$ cat src/rtl/ld_st_bus_ctrl_if.sv
// External memory bus between the load/store controller (master) and a memory
// responder (slave): four-phase req/ack handshake with registered request side.
interface ld_st_bus_ctrl_if #(
  parameter int n = 8,
  parameter int a = 8
) ();
  logic         mem_req;
  logic         mem_we;
  logic [a-1:0] mem_addr;
  logic [n-1:0] mem_wdata;
  logic [n-1:0] mem_rdata;
  logic         mem_ack;

  modport master (
    output mem_req,
    output mem_we,
    output mem_addr,
    output mem_wdata,
    input  mem_rdata,
    input  mem_ack
  );

  modport slave (
    input  mem_req,
    input  mem_we,
    input  mem_addr,
    input  mem_wdata,
    output mem_rdata,
    output mem_ack
  );
endinterface

$ cat src/rtl/ld_st_bus_ctrl.sv
// Load/store bus controller: runs one datapath load or store on the external
// memory bus via a four-phase req/ack handshake, bounded by an ack timeout.
module ld_st_bus_ctrl #(
  parameter int n   = 8,
  parameter int a   = 8,
  parameter int TMO = 15
) (
  input  logic             clk,
  input  logic             clr,
  input  logic             start,
  input  logic             ldStr,
  input  logic [a-1:0]     addr_in,
  input  logic [n-1:0]     wdata_in,
  output logic             busy,
  output logic             done,
  output logic             err,
  output logic [n-1:0]     rdata,
  ld_st_bus_ctrl_if.master mem
);

  typedef enum logic [1:0] {
    IDLE,
    REQ,
    RELEASE,
    DONE
  } state_t;

  // The counter holds the number of ack-less REQ edges seen so far; the edge
  // that would bring it to TMO is the timeout edge, so REQ lasts TMO cycles.
  localparam logic [7:0] TMO_LAST = 8'(TMO - 1);

  state_t       state, state_nx;
  logic [7:0]   cnt, cnt_nx;
  logic         err_nx, busy_nx, done_nx, req_nx, we_nx;
  logic [n-1:0] rdata_nx, wdata_nx;
  logic [a-1:0] addr_nx;
  logic         timeout;

  // Ack on the timeout edge takes priority, so timeout requires ack low.
  assign timeout = (cnt == TMO_LAST) && !mem.mem_ack;

  always_ff @(posedge clk or negedge clr) begin
    if (!clr) begin
      state <= IDLE;
    end else begin
      state <= state_nx;
    end
  end

  always_comb begin
    state_nx = state;
    case (state)
      IDLE:    if (start) state_nx = REQ;
      REQ:     if (mem.mem_ack || timeout) state_nx = RELEASE;
      RELEASE: if (!mem.mem_ack) state_nx = DONE;
      DONE:    state_nx = IDLE;
      default: state_nx = IDLE;
    endcase
  end

  always_comb begin
    cnt_nx   = cnt;
    err_nx   = err;
    rdata_nx = rdata;
    we_nx    = mem.mem_we;
    addr_nx  = mem.mem_addr;
    wdata_nx = mem.mem_wdata;
    case (state)
      IDLE: begin
        if (start) begin
          we_nx    = ldStr;
          addr_nx  = addr_in;
          wdata_nx = wdata_in;
          err_nx   = 1'b0;
          cnt_nx   = '0;
        end
      end
      REQ: begin
        if (mem.mem_ack) begin
          if (!mem.mem_we) rdata_nx = mem.mem_rdata;
        end else begin
          cnt_nx = cnt + 8'd1;
          if (cnt == TMO_LAST) err_nx = 1'b1;
        end
      end
      default: ;
    endcase
    busy_nx = (state_nx != IDLE);
    done_nx = (state_nx == DONE);
    req_nx  = (state_nx == REQ);
  end

  always_ff @(posedge clk or negedge clr) begin
    if (!clr) begin
      cnt           <= '0;
      busy          <= 1'b0;
      done          <= 1'b0;
      err           <= 1'b0;
      rdata         <= '0;
      mem.mem_req   <= 1'b0;
      mem.mem_we    <= 1'b0;
      mem.mem_addr  <= '0;
      mem.mem_wdata <= '0;
    end else begin
      cnt           <= cnt_nx;
      busy          <= busy_nx;
      done          <= done_nx;
      err           <= err_nx;
      rdata         <= rdata_nx;
      mem.mem_req   <= req_nx;
      mem.mem_we    <= we_nx;
      mem.mem_addr  <= addr_nx;
      mem.mem_wdata <= wdata_nx;
    end
  end

endmodule
$ cat src/flat_wrapper.sv
// flat-port wrapper written by rule: the top's interface ports become plain ports
module ld_st_bus_ctrl_flat 
#(
  parameter int n   = 8,
  parameter int a   = 8,
  parameter int TMO = 15
)
  (clk, clr, start, ldStr, addr_in, wdata_in, busy, done, err, rdata, mem_mem_req, mem_mem_we, mem_mem_addr, mem_mem_wdata, mem_mem_rdata, mem_mem_ack);
  ld_st_bus_ctrl_if #(.n(n), .a(a)) mem_i ();
  input  logic clk;
  input  logic clr;
  input  logic start;
  input  logic ldStr;
  input  logic [a-1:0] addr_in;
  input  logic [n-1:0] wdata_in;
  output logic busy;
  output logic done;
  output logic err;
  output logic [n-1:0] rdata;
  output wire logic [$bits(mem_i.mem_req)-1:0] mem_mem_req;
  output wire logic [$bits(mem_i.mem_we)-1:0] mem_mem_we;
  output wire logic [$bits(mem_i.mem_addr)-1:0] mem_mem_addr;
  output wire logic [$bits(mem_i.mem_wdata)-1:0] mem_mem_wdata;
  input wire logic [$bits(mem_i.mem_rdata)-1:0] mem_mem_rdata;
  input wire logic [$bits(mem_i.mem_ack)-1:0] mem_mem_ack;
  assign mem_mem_req = mem_i.mem_req;
  assign mem_mem_we = mem_i.mem_we;
  assign mem_mem_addr = mem_i.mem_addr;
  assign mem_mem_wdata = mem_i.mem_wdata;
  assign mem_i.mem_rdata = mem_mem_rdata;
  assign mem_i.mem_ack = mem_mem_ack;
  ld_st_bus_ctrl #(.n(n), .a(a), .TMO(TMO)) u_core (.clk(clk), .clr(clr), .start(start), .ldStr(ldStr), .addr_in(addr_in), .wdata_in(wdata_in), .busy(busy), .done(done), .err(err), .rdata(rdata), .mem(mem_i));
endmodule
$ cat config.mk
export PLATFORM = asap7
export DESIGN_NAME = ld_st_bus_ctrl_flat
export DESIGN_NICKNAME = d
export VERILOG_FILES = /design/src/rtl/ld_st_bus_ctrl_if.sv /design/src/rtl/ld_st_bus_ctrl.sv /design/src/flat_wrapper.sv
export SDC_FILE = /design/constraint.sdc
export NUM_CORES = 1
export LEC_CHECK = 0
export BUFFER_PORTS_ARGS = -buffer_cell BUFx2_ASAP7_75t_R
export CAP_MARGIN = 20
export CORE_MARGIN = 1
export CORE_UTILIZATION = 47
export CORNER = TC
export CTS_CLUSTER_DIAMETER = 8
export DETAILED_ROUTE_END_ITERATION = 10
export GPL_ROUTABILITY_DRIVEN = 0
export PLACE_DENSITY_LB_ADDON = 0.2
export SLEW_MARGIN = 20
export SYNTH_ARGS = -nofsm -noshare
export SYNTH_HDL_FRONTEND = slang
export SYNTH_SLANG_ARGS = --single-unit
export TNS_END_PERCENT = 20
$ cat constraint.sdc
# times in ps, capacitances in fF
create_clock -name clk -period 260 [get_ports clk]
set_input_delay 13 -clock clk [delete_from_list [all_inputs] [get_ports clk]]
set_output_delay 13 -clock clk [all_outputs]
set_load 3 [all_outputs]
==> results of run 1 <==
==> area by class of cell <==
| cell class | count | area share |
|---|---|---|
| Clock inverter | 1 | 0.00237 |
| Inverter | 35 | 0.0415 |
| Timing Repair Buffer | 102 | 0.206 |
| Multi-Input combinational cell | 94 | 0.242 |
| Clock buffer | 7 | 0.0194 |
| Tie cell | 39 | 0.0462 |
| Tap cell | 54 | 0.0427 |
| Sequential cell | 39 | 0.401 |
==> how the worst max path moves through the flow <==
stage	cells past startpoint	slack (ps)	from	end
final	4	11	u_core.cnt[0]	u_core.cnt[7]
after global routing	4	3	u_core.cnt[0]	u_core.cnt[7]
after CTS	4	12	u_core.cnt[0]	u_core.cnt[7]
after detailed placement	4	18	u_core.cnt[0]	u_core.cnt[7]
after global placement	4	21	u_core.cnt[0]	u_core.cnt[7]
after floorplan	4	7	u_core.cnt[0]	u_core.cnt[7]
==> critical path, stage by stage, from the launching register on <==
cell                     delay [ps]
DFFASRHQNx1_ASAP7_75t_R          66
OR5x1_ASAP7_75t_R                64
OR5x1_ASAP7_75t_R                58
OAI21x1_ASAP7_75t_R              15
AND3x2_ASAP7_75t_R               29
==> through the flow <==
| stage | utilization | hold slack [ps] | power, W | area [sq um] |
|---|---|---|---|---|
| global route | 0.684 | 1.33 | 0.000808 | 36.9 |
| global placement | 0.622 | 37.6 | 0.000671 | 33.5 |
| CTS | 0.683 | 0.486 | 0.000784 | 36.8 |
| detailed placement | 0.622 | 37.8 | 0.000674 | 33.5 |
| floorplan | - | -8.16 | 0.000567 | 27.6 |
| finish | 0.684 | 5.93 | 0.000782 | 36.9 |
==> synth_stat cells <==
cell type	n
AND2x2_ASAP7_75t_R	18
AND3x1_ASAP7_75t_R	8
AND3x2_ASAP7_75t_R	1
AND4x1_ASAP7_75t_R	3
AO21x1_ASAP7_75t_R	27
AO22x1_ASAP7_75t_R	1
BUFx2_ASAP7_75t_R	5
BUFx3_ASAP7_75t_R	2
BUFx4f_ASAP7_75t_R	1
DFFASRHQNx1_ASAP7_75t_R	39
INVx1_ASAP7_75t_R	35
NAND2x1_ASAP7_75t_R	2
NOR2x1_ASAP7_75t_R	7
NOR3x1_ASAP7_75t_R	1
OA211x2_ASAP7_75t_R	2
OA21x2_ASAP7_75t_R	6
OAI21x1_ASAP7_75t_R	5
OR2x2_ASAP7_75t_R	2
OR3x1_ASAP7_75t_R	5
OR5x1_ASAP7_75t_R	5
TIEHIx1_ASAP7_75t_R	1
XOR2x2_ASAP7_75t_R	1
==> metal layers <==
| metal | up-vias | wire length (microns) | track usage |
|---|---|---|---|
| M5 | 0 | 28 | 0.0287 |
| M7 | - | 0 | 0 |
| M4 | 38 | 57 | 0.0424 |
| M3 | 116 | 237 | 0.148 |
| M2 | 1076 | 167 | 0.136 |
| M6 | 0 | 0 | 0 |
| M1 | 805 | - | - |
==> what timing repair did <==
action / 4_1_cts / 5_1_grt
endpoints found under the hold margin: 65 / 3
resized for setup: 0 / 0
hold buffers: 34 / 1
==> flip-flops by register name, indices dropped and copies added (netlist names) <==
name	cells
u_core.mem.mem_we	1
u_core.cnt	8
u_core.state	2
u_core.err	1
u_core.done	1
u_core.mem.mem_wdata	8
u_core.mem.mem_req	1
u_core.rdata	8
u_core.busy	1
u_core.mem.mem_addr	8
==> where the power goes <==
group / leakage [nW] / switching [W] / internal (W)
clock network: 0.921 / 0.0000584 / 0.0000471
registers: 6.44 / 0.0000346 / 0.000262
logic: 17.9 / 0.000204 / 0.000176
==> logic make-up after synthesis <==
| kind of cell | after synthesis |
|---|---|
| compound gates | 41 |
| xor+xnor | 1 |
| buf+inv | 43 |
| flops | 39 |
| other cells | 1 |
| simple gates | 52 |
==> impl_results.md, run 1 <==
* Result of the run: finished clean
* Type of the worst setup path: flip-flop to flip-flop
* Setup Buffers After CTS at 0
* Area of the multi-input gates at between 8 and 9 sq um
* Flip-flop and latch count after synthesis at 39
* Unrepaired setup endpoints after global routing: no
* Number of top-level design ports at 58
* Power per Cell Area at 21200 nW/um^2
* Mean post-synth cell area at 0.146 sq um
* Area leader, netlist: DFFASRHQNx1_ASAP7_75t_R
* Global-route wire length before repair at 817 microns
* Fraction of the mapped netlist area in adder cells at 0
* Compound-Gate Fraction of Synth Area at 0.151
* Total global routing overflow at 0
* Setup-violating endpoint count in the final report at 0
* Clock H-tree levels at 2
* Pre-CTS setup slack at 18.4 ps
* Share of the synthesized area in the top cell type at 0.570
* Number of rows in the core area at 27
* Clock net sink count at 39
* Initial cell density of the core at 0.481
* Overall via count from detail_route at 2035
* Worst VDD drop at 4480 uV
* Maximum number of pins on one net before global-route repair at 40
* Fin worst setup slack at 11.2 ps
* Die Wd at roughly 9.4 microns
* Antenna violation net count after detailed routing at 0
* WL per Instance at 1.32 microns
* Hold path start: wdata_in[3]
* TritonCTS Buffers at 5
* Length in cells of the worst reg-to-reg path at 4
* Synth area leaders: DFFASRHQNx1_ASAP7_75t_R 57%, AO21x1_ASAP7_75t_R 9.1%, AND2x2_ASAP7_75t_R 6.1%
* Clock tree from TritonCTS: built
* Share of synthesized cell area in and, or, nand and nor gates at 0.186
* Half-perimeter wire length after detailed placement at roughly 350 microns
* Hold path depth at 4
* Top library cells by usage in the layout, fill and taps aside: 97 x BUFx2_ASAP7_75t_R, 39 x DFFASRHQNx1_ASAP7_75t_R, 39 x TIEHIx1_ASAP7_75t_R
* Detailed-route wire length at 491 microns
* Vias per cell at 5.49
* Pin slew with the least headroom to its limit at 162 ps
* Post-Synthesis Cell Area at 25.9 sq um
* Critical Path Start Type: flip-flop
* Worst reg2reg startpoint: u_core.cnt[0]
* Total iterations of the first detailed-routing run at 3
* Number of filler instances in the final layout at 309
* FF/Latch Area at 14.8 sq um
* Count of different cell masters after synthesis at 22
* Max Fanout on Critical Path at 5
* Vertical die dimension at 9.43 microns
* Reg clk slew, reported paths at 36 ps
* Highest achievable clock rate at around 4000 MHz
* Number of global-route vias before repair at 1905
* First DRT Iteration DRCs at 33
* Max Cap Violations at 0
* Number of hold violations in the final report at 0
* Sequential fraction of the synthesis area at 0.570
* Drc violations at 0
* Dominant combinational cell family by area after synthesis: simple AND/OR/NAND/NOR gates
* Largest buffer count on any clock path at 2
* Pleak at approximately 25 nW
* Worst-case register-to-register setup slack at around 11 ps
* Crit. End Element: flip-flop
* Destination of the worst register-to-register timing path: u_core.cnt[7]
* Summed negative setup slack over all endpoints at 0 ps
* Die Area at 88.8 sq um
* Quantity of I/O buffers inserted on ports at 57
* Non-filler instance count after layout at between 300 and 400
* Clock Root Buffer: BUFx2_ASAP7_75t_R
* Total Nets Final at 345
* Tightest Hold Check Type: input pin to flip-flop
* Hold-critical path endpoint: u_core.mem.mem_wdata[3]
* Area growth from synthesis to layout at 42.3%
* Parity-gate share of the synthesized area counting xor and xnor cells at 0.00619
* Final clock period utilization by the worst path at 0.957
* Clock latency on the worst-skew pair at 53 ps
* Worst path required time at 297 ps
* Number of placed instances with taps included at 328
* Time the final worst path needs with I/O delays and setup at approximately 250 ps
* Synth warn at 1
* Arr. time, crit path at roughly 290 ps
* Number of pins with negative max-slew slack in the final report at 0
* Ratio of cells with drive above 1 in the final layout at 0.442
* Core Region at 53.9 sq um
* Total inserted antenna cells at 0
* Gate count of the mapped netlist at 177
* Overall global routing resource usage at 0.0725
* Skew final at 4.63 ps
* Most frequent standard cell in the layout excluding fill and tap cells: BUFx2_ASAP7_75t_R
* Worst relative slew slack at 0.495
Note: power is estimated with default switching activity, not from simulation.
==> inputs of run 2 (changes only) <==
- HOLD_SLACK_MARGIN: unset -> 3.0
- SETUP_SLACK_MARGIN: unset -> 40.0
==> impl_results.md, run 2 (synthesis results as in run 1) <==
* Max Cap Violations at 0 (unchanged)
* Max Fanout on Critical Path at 3 (-2)
* Detailed-route wire length at 504 microns (+2.6%)
* Pin slew with the least headroom to its limit at 168 ps (+6.67 ps)
* Worst-case register-to-register setup slack at 26 ps (+15 ps)
* Total global routing overflow at 0 (unchanged)
* Worst VDD drop at 5230 uV (+17%)
* Number of filler instances in the final layout at 290 (-6.1%)
* Hold path depth at 4 (unchanged)
* Critical Path Start Type: flip-flop
* Vertical die dimension at 9.43 microns (unchanged)
* Total chip power at 0.000791 W (+1.1%)
* Final clock period utilization by the worst path at 0.899 (-0.0578)
* Fin worst setup slack at 26.3 ps (+15.0 ps)
* Switching power at 0.000296 W (about the same)
* Area growth from synthesis to layout at 43.9%
* Sequential cell fraction of total power at 0.378 (about the same)
* Die Wd at 9.43 microns (unchanged)
* Global-route wire length before repair at 868 microns (+6.2%)
* Overall global routing resource usage at 0.0759 (+0.00336)
* Most frequent standard cell in the layout excluding fill and tap cells: BUFx2_ASAP7_75t_R
* Die Area at 88.8 sq um (unchanged)
* Switching part of the total power at 0.375 (-0.00447)
* Clock tree from TritonCTS: built
* Clock net sink count at 39 (unchanged)
* Drc violations at 0 (unchanged)
* Vias per cell at 5.45 (-0.58%)
* FF/Latch Area at 14.8 sq um (unchanged)
* Initial cell density of the core at 0.481 (unchanged)
* Worst relative slew slack at 0.474 (-0.0208)
* WL per Instance at 1.34 microns (+1.6%)
* Antenna violation net count after detailed routing at 0 (unchanged)
* Pre-CTS setup slack at 18.8 ps (+0.321 ps)
* Largest buffer count on any clock path at 2 (unchanged)
* Number of hold violations in the final report at 0 (unchanged)
* Ratio of cells with drive above 1 in the final layout at 0.455 (+0.0132)
* Total inserted antenna cells at 0 (unchanged)
* Half-perimeter wire length after detailed placement at 349 microns (-0.11%)
* Type of the worst setup path: flip-flop to flip-flop
* Summed negative setup slack over all endpoints at 0 ps (unchanged)
* Top library cells by usage in the layout, fill and taps aside: 98 x BUFx2_ASAP7_75t_R, 39 x DFFASRHQNx1_ASAP7_75t_R, 39 x TIEHIx1_ASAP7_75t_R
* Setup-violating endpoint count in the final report at 0 (unchanged)
* Number of rows in the core area at 27 (unchanged)
* Hold-critical path endpoint: u_core.mem.mem_wdata[5]
* Result of the run: finished clean
* Total iterations of the first detailed-routing run at 3 (unchanged)
* Arr. time, crit path at 269 ps (-16 ps)
* Power per Cell Area at 21200 nW/um^2 (about the same)
* Clock Root Buffer: BUFx2_ASAP7_75t_R
* Number of global-route vias before repair at 2081 (+9.2%)
* First DRT Iteration DRCs at 25 (-24%)
* Quantity of I/O buffers inserted on ports at 57 (unchanged)
* Overall via count from detail_route at 2045 (+0.49%)
* Worst path required time at 296 ps (about the same)
* Skew final at 4.34 ps (-0.286 ps)
* Area of the multi-input gates at 8.91 sq um (unchanged)
* Time the final worst path needs with I/O delays and setup at 234 ps (-15.0 ps)
* Number of pins with negative max-slew slack in the final report at 0 (unchanged)
* Crit. End Element: flip-flop
* Reg clk slew, reported paths at 34 ps (-2 ps)
* Highest achievable clock rate at 4280 MHz (+6.4%)
* Tightest Hold Check Type: input pin to flip-flop
* Total Nets Final at 349 (+1.2%)
* Clock latency on the worst-skew pair at 52 ps (about the same)
* Number of top-level design ports at 58 (unchanged)
* TritonCTS Buffers at 5 (unchanged)
* Combinational share of power at 0.491 (+0.005)
* Clock H-tree levels at 2 (unchanged)
* Clock group share of total power at 0.130 (-0.005)
* Pleak at 26.0 nW (+3.1%)
* Hold path start: wdata_in[5]
* Unrepaired setup endpoints after global routing: yes
* Maximum number of pins on one net before global-route repair at 40 (unchanged)
* Internal power contribution at 0.000494 W (+1.9%)
* Length in cells of the worst reg-to-reg path at 4 (unchanged)
* Core Region at 53.9 sq um (unchanged)
* Worst reg2reg startpoint: u_core.cnt[1]
* Destination of the worst register-to-register timing path: u_core.cnt[7]
==> run 2: changes by cell type in the layout (fill, tap and decap cells not counted), sizes merged <==
cell and change:
BUF +5, INV -1
==> run 2: metal layers <==
metal  global-route usage  wire length (microns)  vias up
M7                      0                      0        -
M5                 0.0229                     20        0
M4                 0.0429                     58       31
M1                      -                      -      813
M6                      0                      0        0
M2                  0.152                    179     1088
M3                  0.153                    246      113
==> run 2: power groups by stage <==
stage	sequential [W]	combinational (W)	clock, W
after floorplan	0.000304	0.000267	0
after global placement	0.000307	0.000361	0
after detailed placement	0.000309	0.000363	0
after CTS	0.000299	0.000385	0.000104
after global routing	0.000304	0.000408	0.000109
final	0.000299	0.000388	0.000103
==> run 2: worst max-delay path by stage <==
stage	startpoint	to	slack (ps)	depth (start not counted)
finish	u_core.cnt[1]	u_core.cnt[7]	26	4
global route	u_core.cnt[1]	u_core.cnt[7]	20	4
CTS	u_core.cnt[1]	u_core.cnt[7]	27	4
detailed placement	u_core.cnt[4]	u_core.cnt[7]	19	4
global placement	u_core.cnt[1]	u_core.cnt[7]	22	4
floorplan	u_core.cnt[1]	u_core.cnt[7]	10	4
==> run 2: layout make-up <==
type	instances	area share
tie	39	0.0457
clock buffer	8	0.0211
timing repair buffer	106	0.214
sequential	39	0.396
tap	54	0.0422
multi-input combinational	94	0.239
inverter	35	0.0418
==> run 2: what timing repair did <==
item | CTS | global route
setup endpoints to repair | 22 | 18
pin swaps | 2 | 1
hold endpoints to repair | 65 | 1
gates resized for setup | 3 | 0
setup buffers | 3 | 2
hold buffers | 34 | 1
==> run 2: per-stage QoR <==
step                instance area (sq um)   util  hold slack (ps)  std cells
floorplan                            27.6      -            -8.16        215
global placement                     33.5  0.621             37.6        327
detailed placement                   33.5  0.621             38.1        327
CTS                                  37.1  0.687             3.11        372
global route                         37.3  0.692             4.01        375
finish                               37.3  0.692             7.17        375
==> run 2: worst max-delay path, cell delays in order, from the launching register on <==
cell and delay, ps:
DFFASRHQNx1_ASAP7_75t_R 65, OR5x1_ASAP7_75t_R 57, OR5x1_ASAP7_75t_R 51, OAI21x1_ASAP7_75t_R 15, AND3x2_ASAP7_75t_R 29
==> inputs of run 3 (changes only) <==
- REMOVE_ABC_BUFFERS: unset -> 1
==> impl_results.md, run 3 (synthesis results as in run 1) <==
* Result of the run: finished clean
* Global-route wire length before repair at 890 microns (+2.5%)
* Die Area at 88.8 sq um (unchanged)
* Maximum number of pins on one net before global-route repair at 36 (-10%)
* Length in cells of the worst reg-to-reg path at 4 (unchanged)
* Highest achievable clock rate at 4270 MHz (-0.21%)
* Worst reg2reg startpoint: u_core.state[0]
* Destination of the worst register-to-register timing path: u_core.cnt[2]
* Core Util, Final at 0.698 (+0.00595)
* Routed M4 length at 65 microns (+12%)
* Ratio of cells with drive above 1 in the final layout at 0.463 (+0.00813)
* Pleak at 26.8 nW (+3.0%)
* Total chip power at 0.000800 W (+1.2%)
* Pin slew with the least headroom to its limit at 154 ps (-14.8 ps)
* Clock Root Buffer: BUFx2_ASAP7_75t_R
* Worst-case register-to-register setup slack at 26 ps (about the same)
* Wire length the detailed router placed on M2 at 191 microns (+6.7%)
* Drc violations at 0 (unchanged)
* Tightest Hold Check Type: input pin to flip-flop
* Area growth from synthesis to layout at 45.2%
* WL per Instance at 1.43 microns (+6.1%)
* Total iterations of the first detailed-routing run at 3 (unchanged)
* Worst relative slew slack at 0.520 (+0.0462)
* Type of the worst setup path: flip-flop to flip-flop
* Number of placed instances with taps included at 328 (+0.31%)
* Vias per cell at 5.41 (-0.75%)
* Number of global-route vias before repair at 2043 (-1.8%)
* Max Fanout on Critical Path at 4 (+1)
* Top library cells by usage in the layout, fill and taps aside: 98 x BUFx2_ASAP7_75t_R, 39 x DFFASRHQNx1_ASAP7_75t_R, 39 x TIEHIx1_ASAP7_75t_R
* First DRT Iteration DRCs at 42 (+68%)
* Vertical die dimension at 9.43 microns (unchanged)
* Hold path depth at 4 (unchanged)
* Critical Path Start Type: flip-flop
* Clock latency on the worst-skew pair at 53 ps (about the same)
* Skew final at 5.41 ps (+1.07 ps)
* Initial cell density of the core at 0.481 (unchanged)
* Total inserted antenna cells at 0 (unchanged)
* Overall global routing resource usage at 0.0790 (+0.00316)
* Time the final worst path needs with I/O delays and setup at 234 ps (+0.482 ps)
* Number of rows in the core area at 27 (unchanged)
* Setup-violating endpoint count in the final report at 0 (unchanged)
* Power per Cell Area at 21300 nW/um^2 (+0.38%)
* Final clock period utilization by the worst path at 0.901 (+0.00185)
* Clock tree from TritonCTS: built
* Non-filler instance count after layout at 378 (+0.80%)
* Antenna violation net count after detailed routing at 0 (unchanged)
* Die Wd at 9.43 microns (unchanged)
* Reg clk slew, reported paths at 37 ps (+3 ps)
* Worst VDD drop at 5440 uV (+4.2%)
* Overall via count from detail_route at 2046 (+0.049%)
* Core Region at 53.9 sq um (unchanged)
* Worst path required time at 301 ps (+5 ps)
* Largest buffer count on any clock path at 2 (unchanged)
* Most frequent standard cell in the layout excluding fill and tap cells: BUFx2_ASAP7_75t_R
* Number of pins with negative max-slew slack in the final report at 0 (unchanged)
* Quantity of I/O buffers inserted on ports at 57 (unchanged)
* Arr. time, crit path at 275 ps (+5 ps)
* Hold path start: wdata_in[6]
* TritonCTS Buffers at 5 (unchanged)
* Number of hold violations in the final report at 0 (unchanged)
* Total global routing overflow at 0 (unchanged)
* Unrepaired setup endpoints after global routing: yes
* Clock H-tree levels at 2 (unchanged)
* M3 wirelength from detailed routing at 259 microns (+5.3%)
* Crit. End Element: flip-flop
* Detailed-route wire length at 539 microns (+6.9%)
* Max Cap Violations at 0 (unchanged)
* Hold-critical path endpoint: u_core.mem.mem_wdata[6]
* Clock net sink count at 39 (unchanged)
* Half-perimeter wire length after detailed placement at 359 microns (+2.8%)
* Number of top-level design ports at 58 (unchanged)
* Total Nets Final at 352 (+0.86%)
run 3: per-stage QoR:
stage               TNS (ps)  instance area, sq um  hold WS (ps)  worst slack, ps
floorplan              -23.5                  26.9         -8.16            -10.1
global placement           0                  33.5          37.7             23.0
detailed placement         0                  33.5          38.0             20.8
CTS                        0                  37.4          4.94             24.3
global route               0                  37.6          4.04             21.9
finish                     0                  37.6          6.44             25.8
run 3: per-layer routing:
metal  vias to the layer above  GRT usage  part of all wire
M1                         819          -                 -
M2                        1087      0.155              0.35
M3                         110      0.163              0.48
M4                          30     0.0452              0.12
M5                           0     0.0234             0.043
M6                           0          0                 0
M7                           -          0                 0
run 3: critical path, stage by stage, from the launching register on:
cell                     delay [ps]
DFFASRHQNx1_ASAP7_75t_R          79
BUFx3_ASAP7_75t_R                31
OR5x1_ASAP7_75t_R                56
XOR2x2_ASAP7_75t_R               38
AND2x2_ASAP7_75t_R               19
run 3: layout make-up:
type / instances / area (sq um)
fill: 290 / 16.3
sequential: 39 / 14.8
multi-input combinational: 94 / 8.92
timing repair buffer: 109 / 8.27
tie: 39 / 1.71
tap: 54 / 1.57
inverter: 35 / 1.56
clock buffer: 7 / 0.744
clock inverter: 1 / 0.0729
run 3: worst max-delay path by stage:
stage | endpoint | slack (ps) | depth (start not counted) | start
2_1_floorplan | u_core.mem.mem_wdata[1] | -10 | 4 | u_core.state[0]
3_3_place_gp | u_core.cnt[7] | 23 | 4 | u_core.cnt[4]
3_5_place_dp | u_core.cnt[7] | 21 | 4 | u_core.cnt[4]
4_1_cts | u_core.cnt[7] | 24 | 4 | u_core.cnt[0]
5_1_grt | u_core.cnt[7] | 22 | 4 | u_core.cnt[4]
6_report | u_core.cnt[2] | 26 | 4 | u_core.state[0]
run 3: repair_timing:
item                       CTS  global route
hold buffers                36             0
hold endpoints to repair    65             0
setup endpoints to repair   33            17
setup buffers                5             1
gates resized for setup      2             5
pin swaps                    3             4
run 3: power breakdown:
part           internal [W]  leakage [nW]  switching, W  total (W)
Combinational      0.000186          19.4      0.000210   0.000396
Sequential         0.000262          6.44     0.0000353   0.000297
Clock             0.0000501         0.964     0.0000573   0.000107
Total              0.000498          26.8      0.000303   0.000800
